==> src/rtl/inst_fetch.sv <==
// Instruction fetch stage: word-indexed PC, synchronous-read instruction memory,
// a small fetch buffer toward decode, branch redirects and halt-word detection.
module inst_fetch #(
  parameter int              ADDR_W     = 10,
  parameter int              FIFO_DEPTH = 4,
  parameter logic [ADDR_W-1:0] RESET_PC = {ADDR_W{1'b0}},
  parameter logic [31:0]     HALT_WORD  = 32'hFFFF_FFFF
) (
  input  logic              CLOCK_50,
  input  logic              RESET,
  output logic              imem_en,
  output logic [ADDR_W-1:0] imem_addr,
  input  logic [31:0]       imem_rdata,
  output logic              inst_valid,
  input  logic              inst_ready,
  output logic [31:0]       inst_data,
  output logic [ADDR_W-1:0] inst_pc,
  input  logic              redirect_valid,
  input  logic [ADDR_W-1:0] redirect_pc,
  output logic              halt_seen
);

  localparam int PTR_W = (FIFO_DEPTH > 1) ? $clog2(FIFO_DEPTH) : 1;
  localparam int CNT_W = PTR_W + 1;
  localparam logic [CNT_W:0]   DEPTH_OCC_C = (CNT_W + 1)'(FIFO_DEPTH);
  localparam logic [CNT_W-1:0] DEPTH_CNT_C = CNT_W'(FIFO_DEPTH);

  typedef enum logic [0:0] {
    ST_RUN    = 1'b0,
    ST_HALTED = 1'b1
  } state_t;

  state_t            state_r;
  state_t            state_nx_s;
  logic [ADDR_W-1:0] pc_r;
  logic              inflight_r;
  logic [ADDR_W-1:0] inflight_pc_r;
  logic [31:0]       fifo_data_r [FIFO_DEPTH];
  logic [ADDR_W-1:0] fifo_pc_r   [FIFO_DEPTH];
  logic [PTR_W-1:0]  rd_ptr_r;
  logic [PTR_W-1:0]  wr_ptr_r;
  logic [CNT_W-1:0]  count_r;
  logic [CNT_W:0]    occupancy_s;
  logic              issue_s;
  logic              resp_s;
  logic              push_s;
  logic              pop_s;
  logic              halt_hit_s;
  logic              full_s;

  // FSM state register
  always_ff @(posedge CLOCK_50) begin
    if (RESET) begin
      state_r <= ST_RUN;
    end else begin
      state_r <= state_nx_s;
    end
  end

  // FSM next-state logic
  always_comb begin
    state_nx_s = state_r;
    case (state_r)
      ST_RUN: begin
        if (halt_hit_s) state_nx_s = ST_HALTED;
        else            state_nx_s = ST_RUN;
      end
      ST_HALTED: begin
        if (redirect_valid) state_nx_s = ST_RUN;
        else                state_nx_s = ST_HALTED;
      end
      default: state_nx_s = ST_RUN;
    endcase
  end

  // FSM outputs: issue under the credit rule, accept responses that are not squashed
  always_comb begin
    occupancy_s = {1'b0, count_r} + {{CNT_W{1'b0}}, inflight_r};
    issue_s     = 1'b0;
    resp_s      = 1'b0;
    if (!RESET && (state_r == ST_RUN) && !redirect_valid) begin
      // Counting the in-flight read as occupied means a response always has a slot.
      issue_s = (occupancy_s < DEPTH_OCC_C);
      resp_s  = inflight_r;
    end else begin
      issue_s = 1'b0;
      resp_s  = 1'b0;
    end
  end

  assign halt_hit_s = resp_s && (imem_rdata == HALT_WORD);
  assign push_s     = resp_s;
  assign pop_s      = inst_valid && inst_ready && !redirect_valid;
  assign full_s     = (count_r == DEPTH_CNT_C);

  assign imem_en    = issue_s;
  assign imem_addr  = pc_r;
  assign inst_valid = (count_r != {CNT_W{1'b0}});
  assign inst_data  = fifo_data_r[rd_ptr_r];
  assign inst_pc    = fifo_pc_r[rd_ptr_r];
  assign halt_seen  = (state_r == ST_HALTED);

  // PC and in-flight read tracking
  always_ff @(posedge CLOCK_50) begin
    if (RESET) begin
      pc_r          <= RESET_PC;
      inflight_r    <= 1'b0;
      inflight_pc_r <= RESET_PC;
    end else begin
      inflight_r <= issue_s;
      if (issue_s) begin
        inflight_pc_r <= pc_r;
      end
      if (redirect_valid) begin
        pc_r <= redirect_pc;
      end else if (issue_s) begin
        pc_r <= pc_r + ADDR_W'(1);
      end
    end
  end

  // Fetch buffer pointers and occupancy; a redirect flushes and overrides any pop
  always_ff @(posedge CLOCK_50) begin
    if (RESET || redirect_valid) begin
      rd_ptr_r <= {PTR_W{1'b0}};
      wr_ptr_r <= {PTR_W{1'b0}};
      count_r  <= {CNT_W{1'b0}};
    end else begin
      if (push_s) wr_ptr_r <= wr_ptr_r + PTR_W'(1);
      if (pop_s)  rd_ptr_r <= rd_ptr_r + PTR_W'(1);
      case ({push_s, pop_s})
        2'b10:   count_r <= count_r + CNT_W'(1);
        2'b01:   count_r <= count_r - CNT_W'(1);
        default: count_r <= count_r;
      endcase
    end
  end

  // Fetch buffer storage
  always_ff @(posedge CLOCK_50) begin
    if (push_s) begin
      fifo_data_r[wr_ptr_r] <= imem_rdata;
      fifo_pc_r[wr_ptr_r]   <= inflight_pc_r;
    end
  end

  inst_fetch_chk u_chk (
    .clk  (CLOCK_50),
    .rst  (RESET),
    .push (push_s),
    .pop  (pop_s),
    .full (full_s)
  );

endmodule

// Protocol checks for the fetch buffer.
module inst_fetch_chk (
  input logic clk,
  input logic rst,
  input logic push,
  input logic pop,
  input logic full
);

  a_no_overflow: assert property (@(posedge clk) disable iff (rst) !(push && full && !pop));

endmodule

==> config.mk <==
export PLATFORM = asap7
export DESIGN_NAME = inst_fetch
export DESIGN_NICKNAME = d
export VERILOG_FILES = /design/src/rtl/inst_fetch.sv
export SDC_FILE = /design/constraint.sdc
export NUM_CORES = 1
export LEC_CHECK = 0
export ABC_CLOCK_PERIOD_IN_PS = 190
export BUFFER_PORTS_ARGS = -buffer_cell BUFx2_ASAP7_75t_R
export CORE_ASPECT_RATIO = 0.5
export CORE_MARGIN = 1.5
export CORE_UTILIZATION = 40
export CORNER = BC
export DETAILED_ROUTE_END_ITERATION = 10
export HOLD_SLACK_MARGIN = 15.0
export PLACE_DENSITY_LB_ADDON = 0.05
export SLEW_MARGIN = 20
export SYNTH_ARGS = -nofsm -noshare
export SYNTH_HDL_FRONTEND = slang
export SYNTH_SLANG_ARGS = --single-unit
==> constraint.sdc <==
# times in ps, capacitances in fF
create_clock -name CLOCK_50 -period 190 [get_ports CLOCK_50]
set_clock_uncertainty 5 [all_clocks]
set_input_delay 38 -clock CLOCK_50 [delete_from_list [all_inputs] [get_ports CLOCK_50]]
set_output_delay 38 -clock CLOCK_50 [all_outputs]
set_load 0.5 [all_outputs]
==> asap7_excerpts/config.mk <==
# Excerpt of asap7/config.mk
# A value set with ?= is a default, which the design's own settings replace.
export DONT_USE_CELLS          = *x1p*_ASAP7* *xp*_ASAP7*
export DONT_USE_CELLS          += SDF* ICG*
export IO_PLACER_H             ?= M4
export IO_PLACER_V             ?= M5
export PLACE_DENSITY ?= 0.60
export MIN_ROUTING_LAYER       ?= M2
export MIN_CLK_ROUTING_LAYER   ?= M4
export MAX_ROUTING_LAYER       ?= M7
==> asap7_excerpts/tech.lef <==
# Excerpt of asap7/lef/asap7_tech_1x_201209.lef
LAYER M2
  TYPE ROUTING ;
  DIRECTION HORIZONTAL ;
  WIDTH 0.018 ;
  PITCH 0.045 0.036 ;
END M2
LAYER M3
  TYPE ROUTING ;
  DIRECTION VERTICAL ;
  PITCH 0.036 ;
  WIDTH 0.018 ;
END M3
LAYER M4
  TYPE ROUTING ;
  DIRECTION HORIZONTAL ;
  PITCH 0.048 ;
  WIDTH 0.024 ;
END M4
LAYER M5
  TYPE ROUTING ;
  DIRECTION VERTICAL ;
  PITCH 0.048 ;
  WIDTH 0.024 ;
END M5
LAYER M6
  TYPE ROUTING ;
  DIRECTION HORIZONTAL ;
  PITCH 0.064 ;
  WIDTH 0.032 ;
END M6
LAYER M7
  TYPE ROUTING ;
  DIRECTION VERTICAL ;
  PITCH 0.064 ;
  WIDTH 0.032 ;
  TYPE ROUTING ;
  DIRECTION VERTICAL ;
END M7
# Excerpt of asap7/lef/asap7sc7p5t_28_R_1x_220121a.lef
SITE asap7sc7p5t
  CLASS CORE ;
  SIZE 0.054 BY 0.270 ;
END asap7sc7p5t
==> asap7_excerpts/setRC.tcl <==
# Excerpt of asap7/setRC.tcl
# Resistance in kohm and capacitance in fF, per um of wire. Final timing uses extracted values instead.
set_layer_rc -layer M2 -resistance 4.62311E-02 -capacitance 1.84542E-01
set_layer_rc -layer M3 -resistance 3.63251E-02 -capacitance 1.53955E-01
set_layer_rc -layer M4 -resistance 2.03083E-02 -capacitance 1.89434E-01
set_layer_rc -layer M5 -resistance 1.93005E-02 -capacitance 1.71593E-01
set_layer_rc -layer M6 -resistance 1.18619E-02 -capacitance 1.76146E-01
set_layer_rc -layer M7 -resistance 1.25311E-02 -capacitance 1.47030E-01
set_wire_rc -signal -resistance 3.23151E-02 -capacitance 1.73323E-01
set_wire_rc -clock -resistance 5.13971E-02 -capacitance 1.44549E-01
==> asap7_excerpts/cells.lib <==
/* Parts of the Liberty data used for synthesis and timing (excerpt, values as in the source).
   Cells: for some kinds of gate, the type with the most total area after synthesis of run 1. It
   also covers part of the worst setup path after layout of run 1. Some of that path's arcs have
   their delay table, in full. Of an arc's conditions, only those that set its delay on the path are
   kept. All files have the units and conditions of the first. Everything else is left out. */
/* asap7/lib/NLDM/asap7sc7p5t_AO_RVT_FF_nldm_211120.lib.gz */
library (asap7sc7p5t_AO_RVT_FF_nldm_211120) {
  delay_model : table_lookup;
  capacitive_load_unit (1,ff);
  leakage_power_unit : "1pW";
  time_unit : "1ps";
  voltage_unit : "1V";
  input_threshold_pct_fall : 50;
  input_threshold_pct_rise : 50;
  nom_temperature : 0;
  nom_voltage : 0.77;
  output_threshold_pct_fall : 50;
  output_threshold_pct_rise : 50;
  slew_lower_threshold_pct_fall : 10;
  slew_lower_threshold_pct_rise : 10;
  slew_upper_threshold_pct_fall : 90;
  slew_upper_threshold_pct_rise : 90;
  operating_conditions (PVT_0P77V_0C) {
    process : 1;
    temperature : 0;
    voltage : 0.77;
  }
  lu_table_template (delay_template_7x7_x1) {
    variable_1 : input_net_transition;
    variable_2 : total_output_net_capacitance;
  }
  cell (AO21x1_ASAP7_75t_R) {
    area : 0.08748;
    leakage_power () {
      value : 82.0151;
    }
    pin (Y) {
      direction : output;
      function : "(A1 * A2) + (B)";
      timing () {
        related_pin : "B";
        timing_sense : positive_unate;
        timing_type : combinational;
        when : "(!A1 * A2)";
        cell_fall (delay_template_7x7_x1) {
          index_1 ("5, 10, 20, 40, 80, 160, 320");
          index_2 ("0.72, 1.44, 2.88, 5.76, 11.52, 23.04, 46.08");
          values ( \
            "14.9859, 17.1689, 20.9613, 27.8794, 41.2786, 67.9014, 121.083", \
            "16.1007, 18.2854, 22.0666, 28.9953, 42.4014, 69.0261, 122.209", \
            "18.1893, 20.3957, 24.1997, 31.1317, 44.5267, 71.1549, 124.335", \
            "21.4145, 23.7052, 27.5874, 34.5734, 48.0512, 74.688, 127.859", \
            "26.231, 28.6314, 32.6428, 39.769, 53.2913, 80.0352, 133.199", \
            "33.7709, 36.3984, 40.5847, 47.8101, 61.3779, 88.0961, 141.433", \
            "45.2899, 48.1824, 52.787, 60.49, 74.245, 101.124, 154.347" \
          );
        }
      }
    }
    pin (A1) {
      direction : input;
      capacitance : 0.620008;
    }
    pin (A2) {
      direction : input;
      capacitance : 0.634173;
    }
    pin (B) {
      direction : input;
      capacitance : 0.634463;
    }
  }
}
/* asap7/lib/NLDM/asap7sc7p5t_INVBUF_RVT_FF_nldm_220122.lib.gz */
library (asap7sc7p5t_INVBUF_RVT_FF_nldm_211120) {
  lu_table_template (delay_template_7x7_x1) {
    variable_1 : input_net_transition;
    variable_2 : total_output_net_capacitance;
  }
  cell (BUFx2_ASAP7_75t_R) {
    area : 0.0729;
    pin (Y) {
      direction : output;
      function : "A";
      timing () {
        related_pin : "A";
        timing_sense : positive_unate;
        timing_type : combinational;
        cell_fall (delay_template_7x7_x1) {
          index_1 ("5, 10, 20, 40, 80, 160, 320");
          index_2 ("1.44, 2.88, 5.76, 11.52, 23.04, 46.08, 92.16");
          values ( \
            "13.3951, 15.6055, 19.421, 26.363, 39.8217, 66.6058, 120.096", \
            "15.033, 17.2451, 21.0313, 27.9712, 41.4448, 68.2199, 121.71", \
            "18.1586, 20.3794, 24.1683, 31.066, 44.5322, 71.325, 124.821", \
            "22.9131, 25.2633, 29.1814, 36.1697, 49.6531, 76.4239, 129.922", \
            "29.5341, 32.0679, 36.0939, 43.2757, 56.7233, 83.4518, 136.725", \
            "38.7051, 41.5085, 45.8997, 53.2235, 66.7106, 93.3994, 146.873", \
            "51.8613, 55.0698, 59.9474, 67.7138, 81.4166, 108.192, 161.789" \
          );
        }
      }
    }
    pin (A) {
      direction : input;
      capacitance : 0.577042;
    }
  }
}
/* asap7/lib/NLDM/asap7sc7p5t_SIMPLE_RVT_FF_nldm_211120.lib.gz */
library (asap7sc7p5t_SIMPLE_RVT_FF_nldm_250407) {
  cell (AND2x2_ASAP7_75t_R) {
    area : 0.08748;
    cell_leakage_power : 91.3895;
    leakage_power () {
      value : 91.3895;
    }
    pin (Y) {
      direction : output;
      function : "(A * B)";
    }
    pin (A) {
      direction : input;
      capacitance : 0.565527;
    }
    pin (B) {
      direction : input;
      capacitance : 0.577011;
    }
  }
  cell (NOR2x1_ASAP7_75t_R) {
    area : 0.08748;
    cell_leakage_power : 45.8729;
    leakage_power () {
      value : 45.8729;
    }
    pin (Y) {
      direction : output;
      function : "(!A * !B)";
    }
    pin (A) {
      direction : input;
      capacitance : 1.08944;
    }
    pin (B) {
      direction : input;
      capacitance : 1.10419;
    }
  }
}
/* asap7/lib/NLDM/asap7sc7p5t_SEQ_RVT_FF_nldm_220123.lib */
library (asap7sc7p5t_SEQ_RVT_FF_nldm_220123) {
  lu_table_template (delay_template_7x7) {
    variable_1 : input_net_transition;
    variable_2 : total_output_net_capacitance;
  }
  cell (DFFHQNx1_ASAP7_75t_R) {
    area : 0.2916;
    leakage_power () {
      value : 150.698;
    }
    pin (QN) {
      direction : output;
      function : "IQN";
    }
    pin (CLK) {
      direction : input;
      capacitance : 0.52201;
    }
    pin (D) {
      direction : input;
      capacitance : 0.62135;
    }
    ff (IQN,IQNN) {
      clocked_on : "CLK";
      next_state : "!D";
    }
  }
  cell (DFFHQNx3_ASAP7_75t_R) {
    area : 0.32076;
    pin (QN) {
      direction : output;
      function : "IQN";
      timing () {
        related_pin : "CLK";
        timing_sense : non_unate;
        timing_type : rising_edge;
        cell_rise (delay_template_7x7) {
          index_1 ("5, 10, 20, 40, 80, 160, 320");
          index_2 ("1.44, 2.88, 5.76, 11.52, 23.04, 46.08, 92.16");
          values ( \
            "44.1348, 47.2418, 52.2854, 60.41, 73.3126, 95.5614, 136.996", \
            "45.6981, 48.812, 53.8605, 61.963, 74.8515, 97.1546, 138.587", \
            "48.297, 51.4006, 56.4425, 64.5615, 77.4797, 99.7151, 141.156", \
            "52.0633, 55.1694, 60.2132, 68.3348, 81.2497, 103.45, 144.925", \
            "56.9326, 60.0251, 65.0659, 73.1873, 86.1056, 108.361, 149.805", \
            "63.3255, 66.4293, 71.4684, 79.5811, 92.4987, 114.701, 156.457", \
            "71.0128, 74.1469, 79.179, 87.4277, 100.221, 122.43, 163.876" \
          );
        }
      }
    }
    pin (CLK) {
      direction : input;
      capacitance : 0.522174;
    }
    pin (D) {
      direction : input;
      capacitance : 0.621641;
    }
    ff (IQN,IQNN) {
      clocked_on : "CLK";
      next_state : "!D";
    }
  }
}
; ---- The excerpt's cells in the synthesized netlist of run 1
[synth_cell_usage]
columns = cell_type, count, total_area_um2
row1 = DFFHQNx1, 199, 58.028
row2 = AO21x1, 159, 13.909
row3 = NOR2x1, 109, 9.535
row4 = AND2x2, 86, 7.523
row5 = BUFx2, 50, 3.645
row6 = types not in the excerpt (26), 442, 40.926
row7 = all cells, 1045, 133.567

; ---- Slew, load and delay along the final worst setup path of run 1
; Loads are pin plus wire capacitance. Wire resistance can move a delay away from a plain table lookup.
[layout_path_start]
path_kind = register to output
launch_clk_at_ps = 58.9
[layout_arcs]
columns = cell_type, pins, edges, input_wire_delay_ps, in_slew_ps, fanout, output_load_fF, cell_delay_ps
row1 = DFFHQNx3, CLK to QN, rise to rise, 0.0, 10.7, 2, 2.73, 48.6
row2 = BUFx6f, A to Y, rise to rise, 0.1, 19.6, 9, 17.67, 19.7
row3 = BUFx12f, A to Y, rise to rise, 6.1, 29.9, 14, 12.67, 19.2
row4 = NAND2x1, B to Y, rise to fall, 2.0, 13.4, 1, 0.53, 6.1
row5 = OA211x2, B to Y, fall to fall, 0.0, 7.5, 1, 0.77, 25.0
row6 = AO21x1, B to Y, fall to fall, 0.1, 9.4, 1, 1.56, 18.3
row7 = BUFx2, A to Y, fall to fall, 0.4, 12.9, 1, 0.70, 14.8
[layout_capture]
arrival_time_ps = 219.5
t_required_ps = 147.0
setup_slack_ps = -72.5

==> results.cfg, run 1 <==
[min_path]
hp-class = input port to register

[logic_synthesis]
synth_comb_area_leader = compound AO/OA/AOI/OAI gates
ys_ff_latch = 199
synthArstFlopShare = 0
synthSimpleGateAreaFrac = 0.214
synthAdderAreaFrac = 0
synth_top_cell_area_share = 0.434
synthXorXnorAreaFrac = 0.00480
synth-warning-count = 1
synth_flop_cell = DFFHQNx1
syn_inst = 1045
syn_avg_cell_area_um2 = 0.128
synthMostInstantiatedCell = DFFHQNx1
ys_top_cells_by_area = DFFHQNx1 (43%), AO21x1 (10%), NOR2x1 (7.1%)
synth.distinct_cells = 31
ys_seq_area_frac = 0.434
syn_nets = 1091
yosys.area.top_type = DFFHQNx1
synth_area_um2 = 134
synth_commonest_cells = DFFHQNx1 (199), AO21x1 (159), INVx1 (111), NOR2x1 (109), AND2x2 (86)
synth-compound-area-share = 0.255

[drt]
first_pass_iters = 4
wl_per_cell_um = 2.14
drtIter0Drc = 204
detail-route-antenna-nets = 0
wl_mm = 3.07
via_per_inst = 6.77
drc = 0
via_count = 9726

[global_routing]
grt_pass1_wl_mm = 4.67
grt_pass1_vias = 9096
overflow = 0
grt_max_degree = 43
grt_usage = 0.0809

[final_layout]
fin_util = 0.511
final_cell_area_um2 = 167
finalNonFillerCells = 1437
antennaDiodeCount = 0
drive_gt1_frac = 0.456
fill_cells = 1767
fin_nets = 1352
syn2layout_area_growth_pct = 25.3

[sta]
fin_crit_sh = 1.38
rsz0062_at_grt = true
setup_viol = 64
fmax_mhz = 3810
whs_ps = 17.9
period_minus_slack_ps = 263
hold_viol = 0
relSlewSlack = 0.688
slew_viol_final = 0
worst_slack_ps = -72.5
tightest_slew_ps = 99.8

[clock_tree]
cts_made_buffers = 17
cts.sinks = 199
clk_pin_slew_ps = 12
clock_latency_ps = 63
htreeDepth = 4
cts_tree = done
clockBufferDepth = 2
ctsRootBufferMaster = BUFx8

[power_and_ir_drop]
p_per_area_nw_per_um2 = 25000
switchingPower_w = 0.000982
p_int_w = 0.00320
p_leak_nw = 126
netSwitchingFraction = 0.235
comb_power_share = 0.151
seqPwrFrac = 0.436
clkPwrFrac = 0.413
irDropWorstVdd_mv = 10.5
power_w = 0.00418

[place]
placed_area_um2 = 148
dp.cells = 1273
dp_hpwl_mm = 2.08
gp_congestion = 0.540
io_buffers = 100

[die]
die-area_um2 = 459
start_util = 0.408
row_count = 47
fp.dieH_um = 15.9
boundaryPins = 101
fp.dieW_um = 28.8
core_um2 = 328

[run_status]
violations = negative setup slack
status = finished, violations left

[critical_path]
startpoint_type = register
critPathKind = register to output port
crit_arrival_ps = 220
required_ps = 147
crit_path_max_fanout = 14
worst_setup_path_end_kind = output port

[flow_run]
drv_cap = 0
[worst max-delay path, cell delays in order, from the launching register on]
cell and delay (ps):
DFFHQNx3 49, BUFx6f 20, BUFx12f 19, NAND2x1 6
OA211x2 25, AO21x1 18, BUFx2 15
[final timing paths]
path | startpoint | end | slack [ps] | cells past startpoint
max | register | inst_pc[7] | -73 | 6
min | redirect_pc[0] | imem_addr[0] | 18 | 5
max reg2reg | halt_seen | fifo_data_r[3][3] | -10 | 7
min reg2reg | fifo_pc_r[1][4] | fifo_pc_r[1][4] | 33 | 1
[final cells by class]
class | count | area (um^2) | area share
clock inverter | 6 | 0.583 | 0.00348
inverter | 112 | 5.00 | 0.0299
timing repair buffer | 311 | 27.3 | 0.163
clock buffer | 26 | 6.94 | 0.0415
multi-input combinational | 665 | 66.0 | 0.394
sequential | 199 | 58.1 | 0.347
tap | 118 | 3.44 | 0.0206
[metrics by stage]
step	TNS [ps]	setup slack, ps
global route	-3519	-79.5
floorplan	-540	-4.92
CTS	-2975	-73.5
detailed placement	-1051	-9.81
finish	-3051	-72.5
global placement	-888	-8.81
[timing repair]
item | 4_1_cts | 5_1_grt
hold buffers | 102 | 1
pin swaps | 3 | 10
setup buffers | 11 | 16
setup endpoints to repair | 46 | 102
endpoints found under the hold margin | 141 | 1
resized for setup | 13 | 27
cloned | 0 | 4
[placed cells by master (no fill, tap or decap), types with 5 or more instances in the layout]
| master | count |
|---|---|
| BUFx16f | 16 |
| AND3x4 | 5 |
| AO32x1 | 7 |
| OA21x2 | 31 |
| BUFx12f | 7 |
| INVx1 | 106 |
| BUFx3 | 77 |
| NOR2x1 | 107 |
| AO21x1 | 159 |
| AND4x1 | 10 |
| OA211x2 | 52 |
| OR3x1 | 6 |
| BUFx12 | 5 |
| AND3x1 | 8 |
| DFFHQNx1 | 197 |
| BUFx6f | 28 |
| AND2x4 | 36 |
| NAND2x1 | 79 |
| AND2x2 | 50 |
| BUFx2 | 195 |
| AOI21x1 | 28 |
| AO21x2 | 64 |
| INVx2 | 5 |
| BUFx4f | 8 |
[cells by family (layout without fill, tap and decap cells)]
| kind of cell | Yosys count | in the layout |
|---|---|---|
| buf+inv | 181 | 455 |
| simple gates | 318 | 318 |
| flops | 199 | 199 |
| compound gates | 343 | 343 |
| xor+xnor | 4 | 4 |
[power by group through the flow]
stage | clock network, W | registers [W] | logic, W
3_5_place_dp | 0 | 0.00187 | 0.000568
3_3_place_gp | 0 | 0.00187 | 0.000566
4_1_cts | 0.00175 | 0.00182 | 0.000629
2_1_floorplan | 0 | 0.00187 | 0.000378
5_1_grt | 0.00179 | 0.00183 | 0.000663
6_report | 0.00173 | 0.00182 | 0.000629
[flip-flops by register name, indices dropped and copies added (netlist names), named ones only]
name and flops:
fifo_pc_r 40, imem_addr 10, count_r 3, rd_ptr_r 2, inflight_r 1, wr_ptr_r 2
halt_seen 1, fifo_data_r 128, inflight_pc_r 10
[routing by layer]
metal | vias to the layer above | track usage | routed length (um)
M7 | - | 0 | 0
M5 | 0 | 0.0216 | 110
M4 | 99 | 0.0193 | 169
M3 | 369 | 0.158 | 1410
M2 | 5302 | 0.194 | 1390
M1 | 3956 | - | -
M6 | 0 | 0 | 0
Note: power is estimated with default switching activity, not from simulation.
==> inputs of run 2 (changes only) <==
--- a/config.mk
+++ b/config.mk
@@ -18,3 +18,4 @@
 export SYNTH_ARGS = -nofsm -noshare
 export SYNTH_HDL_FRONTEND = slang
 export SYNTH_SLANG_ARGS = --single-unit
+export TNS_END_PERCENT = 30
==> run 2 against run 1 <==
  * The flow still finishes with violations (negative setup slack)
  * First-iteration DRC count down 27%
  * Total power up 4.7%
  * Utilization down 0.68 points
  * Combinational power about the same
  * Hold slack worse by 1.2 ps
  * Via count down 0.56%
  * Sequential power about the same
  * Register-to-register slack better by 15 ps
  * Die area unchanged
==> results.cfg, run 2 (synthesized netlist as in run 1, its figures left out) <==
[drt]
wl_mm = 3.02
first_pass_iters = 4
via_per_inst = 6.81
via_count = 9672
drtIter0Drc = 149
detail-route-antenna-nets = 0
wl_per_cell_um = 2.13
drc = 0

[final_layout]
largest_reg_flops = 128
largestRegisters = fifo_data_r (128), fifo_pc_r (40)
final_cell_area_um2 = 165
antennaDiodeCount = 0
finalNonFillerCells = 1420
fin_util = 0.504
fin_nets = 1335
final_common_cell = DFFHQNx1
drive_gt1_frac = 0.449
regMostFlops = fifo_data_r
syn2layout_area_growth_pct = 23.7
mostFrequentLayoutCells = DFFHQNx1 (197), BUFx2 (177), AO21x1 (159)

[critical_path]
reg2reg_to = fifo_data_r[3][6]
max_stage_delay_ps = 53
crit_chain = BUFx6f > BUFx12f > NAND2x1 > OA211x2 > AO21x1 > BUFx2
path_delay_family = flip-flops
crit_path_max_fanout = 12
critPathKind = register to output port
startpoint_type = register
required_ps = 147
crit_slowest_cell = DFFHQNx3
r2r_start = halt_seen
reg2reg_slack_ps = 5
path_buf_inv = 3
crit_arrival_ps = 220
worst_setup_path_end_kind = output port
reg2regPathDepth = 5

[min_path]
hp-start = imem_rdata[30]
hp-class = input port to register
whs_path_depth = 4
hold_end = fifo_data_r[0][30]

[sta]
fin_crit_sh = 1.38
fmax_mhz = 3800
period_minus_slack_ps = 263
slew_viol_final = 0
tightest_slew_ps = 90.2
relSlewSlack = 0.718
setup_viol = 44
rsz0062_at_grt = true
worst_slack_ps = -73.0
hold_viol = 0

[die]
fp.dieH_um = 15.9
boundaryPins = 101
die-area_um2 = 459
row_count = 47
core_um2 = 328
start_util = 0.408
fp.dieW_um = 28.8

[place]
io_buffers = 100
dp_hpwl_mm = 2.10
gp_congestion = 0.543
dp.cells = 1279
placed_area_um2 = 147

[global_routing]
grt_pass1_vias = 9136
busiest_layer = M2
grt_usage = 0.0807
use_m4 = 0.0203
grt_pass1_wl_mm = 4.69
use_m2 = 0.188
grtUsagem3 = 0.161
grt_max_degree = 43
overflow = 0

[power_and_ir_drop]
irDropWorstVdd_mv = 9.73
power_w = 0.00437
p_per_area_nw_per_um2 = 26500
p_leak_nw = 123

[clock_tree]
ctsRootBufferMaster = BUFx8
clockBufferDepth = 2
clk_pin_slew_ps = 11
htreeDepth = 4
cts.sinks = 199
clock_latency_ps = 61
cts_made_buffers = 17
cts_tree = done

[flow_run]
drv_cap = 0

[run_status]
violations = negative setup slack
status = finished, violations left
[run 2: changes by cell type in the layout (fill, tap and decap cells not counted), moves of 2 or more]
cell    delta
AND2x4    -36
AND2x2    +36
BUFx4f     -2
BUFx2     -18
BUFx24     +4
BUFx3      +3
BUFx6f     -2
INVx5      -2
INVx6      -2
BUFx12     -2
[run 2: area by class of cell]
| class | count | area [um^2] |
|---|---|---|
| Clock inverter | 4 | 0.539 |
| Multi-Input combinational cell | 665 | 63.8 |
| Timing Repair Buffer | 294 | 26.1 |
| Tap cell | 118 | 3.44 |
| Clock buffer | 28 | 8.22 |
| Inverter | 112 | 4.99 |
| Fill cell | 1762 | 162 |
| Sequential cell | 199 | 58.1 |
[run 2: stage by stage]
step | hold WS (ps) | TNS (ps) | setup WS [ps]
6_report | 16.7 | -2936 | -73.0
5_1_grt | 15.4 | -3302 | -80.4
4_1_cts | 15.4 | -2936 | -72.8
3_5_place_dp | 32.5 | -1162 | -9.56
3_3_place_gp | 32.3 | -945 | -8.95
2_1_floorplan | 31.5 | -592 | -4.92
[run 2: how the worst max path moves through the flow]
stage	to	slack (ps)	depth (start not counted)
after floorplan	fifo_data_r[2][10]	-5	9
after global placement	inst_data[17]	-9	6
after detailed placement	fifo_data_r[1][8]	-10	7
after CTS	inst_data[13]	-73	6
after global routing	inst_data[22]	-80	6
final	inst_data[15]	-73	6
[run 2: worst reg2reg max path: cells and delay by family, from the launching register on]
| family | cells | stage delay, ps |
|---|---|---|
| compound gates | 1 | 24 |
| simple gates | 2 | 72 |
| flops | 1 | 42 |
| buf+inv | 2 | 35 |
[run 2: routing by layer]
layer / routed length, um / vias up
M7: 0 / -
M6: 0 / 0
M5: 98 / 0
M4: 157 / 92
M3: 1410 / 352
M2: 1360 / 5305
M1: - / 3923
[run 2: repair_timing]
item,in CTS,in global routing
cloned,1,1
hold buffers,103,2
pin swaps,2,2
setup endpoints to repair,59,49
resized for setup,31,24
hold endpoints to repair,145,2
setup buffers,2,0
[run 2: where the power goes]
group | internal (W) | leakage [nW] | total, W | switching [W]
sequential | 0.00176 | 29.2 | 0.00182 | 0.0000587
clock | 0.00125 | 8.47 | 0.00192 | 0.000675
combinational | 0.000385 | 84.8 | 0.000628 | 0.000243
total | 0.00340 | 123 | 0.00437 | 0.000977
==> inputs of run 3 (changes only) <==
--- a/config.mk
+++ b/config.mk
@@ -5,6 +5,7 @@
 export SDC_FILE = /design/constraint.sdc
 export NUM_CORES = 1
 export LEC_CHECK = 0
+export ABC_AREA = 1
 export ABC_CLOCK_PERIOD_IN_PS = 190
 export BUFFER_PORTS_ARGS = -buffer_cell BUFx2_ASAP7_75t_R
 export CORE_ASPECT_RATIO = 0.5
==> run 3 against run 2 <==
  * The flow still finishes with violations (negative setup slack)
  * Global-route usage is 0.24 points lower
  * Register-to-register slack lost 2 ps
  * Area after synthesis is 0.71% lower
  * Wire length down 4.3%
  * Critical path depth stayed put
  * Non-clock buffer count grew 17
  * First-iteration DRC count rose by 17%
  * Clock power shrank 7%
  * Die area down 0.61%
  * Combinational power rose by 6.4%
  * Utilization barely moved
  * Hold slack lost 0.91 ps
  * Critical endpoint is now inst_data[26]
==> results.cfg, run 3 <==
[min_path]
hp-class = input port to register
hold_end = fifo_data_r[1][5]
hp-start = imem_rdata[5]
whs_path_depth = 5

[sta]
fmax_mhz = 3890
slew_viol_final = 0
setup_viol = 44
rsz0062_at_grt = true
hold_viol = 0
relSlewSlack = 0.822
tightest_slew_ps = 56.9
period_minus_slack_ps = 257
worst_slack_ps = -66.7
fin_crit_sh = 1.35

[clock_tree]
cts_made_buffers = 17
clock_latency_ps = 65
cts.sinks = 199
cts_tree = done
clk_pin_slew_ps = 13
ctsRootBufferMaster = BUFx8
clockBufferDepth = 2
htreeDepth = 4

[die]
row_count = 47
fp.dieW_um = 28.8
start_util = 0.407
die-area_um2 = 456
fp.dieH_um = 15.9
boundaryPins = 101
core_um2 = 326

[critical_path]
crit_path_max_fanout = 15
r2r_start = halt_seen
crit_arrival_ps = 214
crit_chain = BUFx6f > BUFx6f > AO21x1 > AO21x1 > NAND2x1 > BUFx2
reg2reg_to = fifo_data_r[3][28]
startpoint_type = register
reg2regPathDepth = 7
required_ps = 147
reg2reg_slack_ps = 2
worst_setup_path_end_kind = output port
critPathKind = register to output port
crit_slowest_cell = DFFHQNx2
max_stage_delay_ps = 47

[drt]
first_pass_iters = 4
m2_length_mm = 1.27
detail-route-antenna-nets = 0
via_count = 9378
wl_mm = 2.89
via_per_inst = 6.82
wl_m3_mm = 1.37
route.m4.wl_um = 146
wl_per_cell_um = 2.10
drtIter0Drc = 175
drc = 0

[final_layout]
mostFrequentLayoutCells = BUFx2 (218), DFFHQNx1 (197), AO21x1 (173)
antennaDiodeCount = 0
fin_nets = 1291
regMostFlops = fifo_data_r
largestRegisters = fifo_data_r (128), fifo_pc_r (40)
drive_gt1_frac = 0.385
syn2layout_area_growth_pct = 24.0
final_cell_area_um2 = 164
final_common_cell = BUFx2
largest_reg_flops = 128

[place]
placed_area_um2 = 146
gp_congestion = 0.541
io_buffers = 100
dp_hpwl_mm = 1.95
place_ws_ps = -13.0

[global_routing]
grt_usage = 0.0782
grt_pass1_vias = 8924
grt_pass1_wl_mm = 4.54
overflow = 0
grt_max_degree = 43

[logic_synthesis]
synth_flop_cell = DFFHQNx1
synthMostInstantiatedCell = DFFHQNx1
synth-warning-count = 1
syn_avg_cell_area_um2 = 0.135
synth_commonest_cells = DFFHQNx1 (199), AO21x1 (173), NAND2x1 (144), OA21x2 (106), AOI21x1 (101)
ys_ff_latch = 199
ys_top_cells_by_area = DFFHQNx1 (44%), AO21x1 (11%), NAND2x1 (9.5%)
syn_inst = 986
synthArstFlopShare = 0
synth_top_cell_area_share = 0.438
yosys.area.top_type = DFFHQNx1
synth.distinct_cells = 25
syn_nets = 1032
synth_area_um2 = 133
ys_seq_area_frac = 0.438

[power_and_ir_drop]
p_per_area_nw_per_um2 = 26100
p_leak_nw = 116
power_w = 0.00429
irDropWorstVdd_mv = 8.85

[run_status]
violations = negative setup slack
status = finished, violations left

[flow_run]
drv_cap = 0
## run 3: changes by cell type after synthesis, moves of 7 or more
cell     previous run  this run
AND2x2             86        10
INVx1             111        35
OA21x2             31       106
AOI21x1            28       101
NAND2x1            79       144
AO21x2             64         0
OA211x2            52         0
AO21x1            159       173
BUFx3               7        20
BUFx2              50        38
NOR2x1            109       100
OAI21x1             1        10
AO32x1              7         0
OR3x1               7         0
## run 3: power breakdown
part | total (W) | internal (W) | switching [W] | leakage [nW]
registers | 0.00185 | 0.00176 | 0.0000889 | 27.6
clock network | 0.00178 | 0.00113 | 0.000651 | 7.59
logic | 0.000668 | 0.000411 | 0.000257 | 81.2
## run 3: metal layers
layer  vias up  share of wire  GRT usage
M1        3812              -          -
M2        5115           0.44      0.184
M3         349           0.47      0.155
M4         102          0.050     0.0198
M5           0          0.036     0.0210
M6           0              0          0
M7           -              0          0
## run 3: cell families after synthesis
logic type | share of synthesized area
XOR/XNOR | 0.00726
buffers and inverters | 0.0652
flip-flops | 0.438
AND/OR/NAND/NOR | 0.191
AO/OA/AOI/OAI | 0.299
## run 3: how the worst max path moves through the flow
stage	from	endpoint	slack, ps	cells after the start
floorplan	redirect_valid	fifo_data_r[2][13]	-4	9
global placement	redirect_valid	fifo_data_r[3][14]	-12	8
detailed placement	RESET	fifo_data_r[3][14]	-13	8
CTS	register	inst_pc[1]	-65	6
global route	register	inst_data[26]	-72	6
finish	register	inst_data[26]	-67	6
## run 3: through the flow
stage	hold slack (ps)	TNS, ps	cells	util
3_3_place_gp	30.1	-1307	1214	0.446
3_5_place_dp	30.5	-1428	1214	0.446
5_1_grt	15.1	-2982	1375	0.504
2_1_floorplan	29.3	-135	986	-
6_report	15.8	-2630	1375	0.504
4_1_cts	15.1	-2678	1372	0.500
## run 3: what timing repair did
| item | CTS | global route |
|---|---|---|
| endpoints found under the hold margin | 146 | 0 |
| setup endpoints to repair | 47 | 54 |
| pin swaps | 2 | 11 |
| resized for setup | 15 | 19 |
| setup buffers | 1 | 2 |
| cloned | 0 | 1 |
| hold buffers | 126 | 0 |
## run 3: layout make-up
| type | count | area (um^2) |
|---|---|---|
| flip-flops and latches | 199 | 58.1 |
| repair buffers | 311 | 27.4 |
| multi-input cells | 681 | 66.1 |
| fillers | 1727 | 162 |
| well taps | 118 | 3.44 |
| clock inverters | 3 | 0.219 |
| inverters | 35 | 1.63 |
| clock buffers | 28 | 7.54 |
## run 3: worst max-delay path: cells and delay by family, from the launching register on
family,cells,cell delay (ps)
and+or+nand+nor,1,10
DFF,1,47
buffers and inverters,3,54
AOI/OAI and AO/OA,2,35
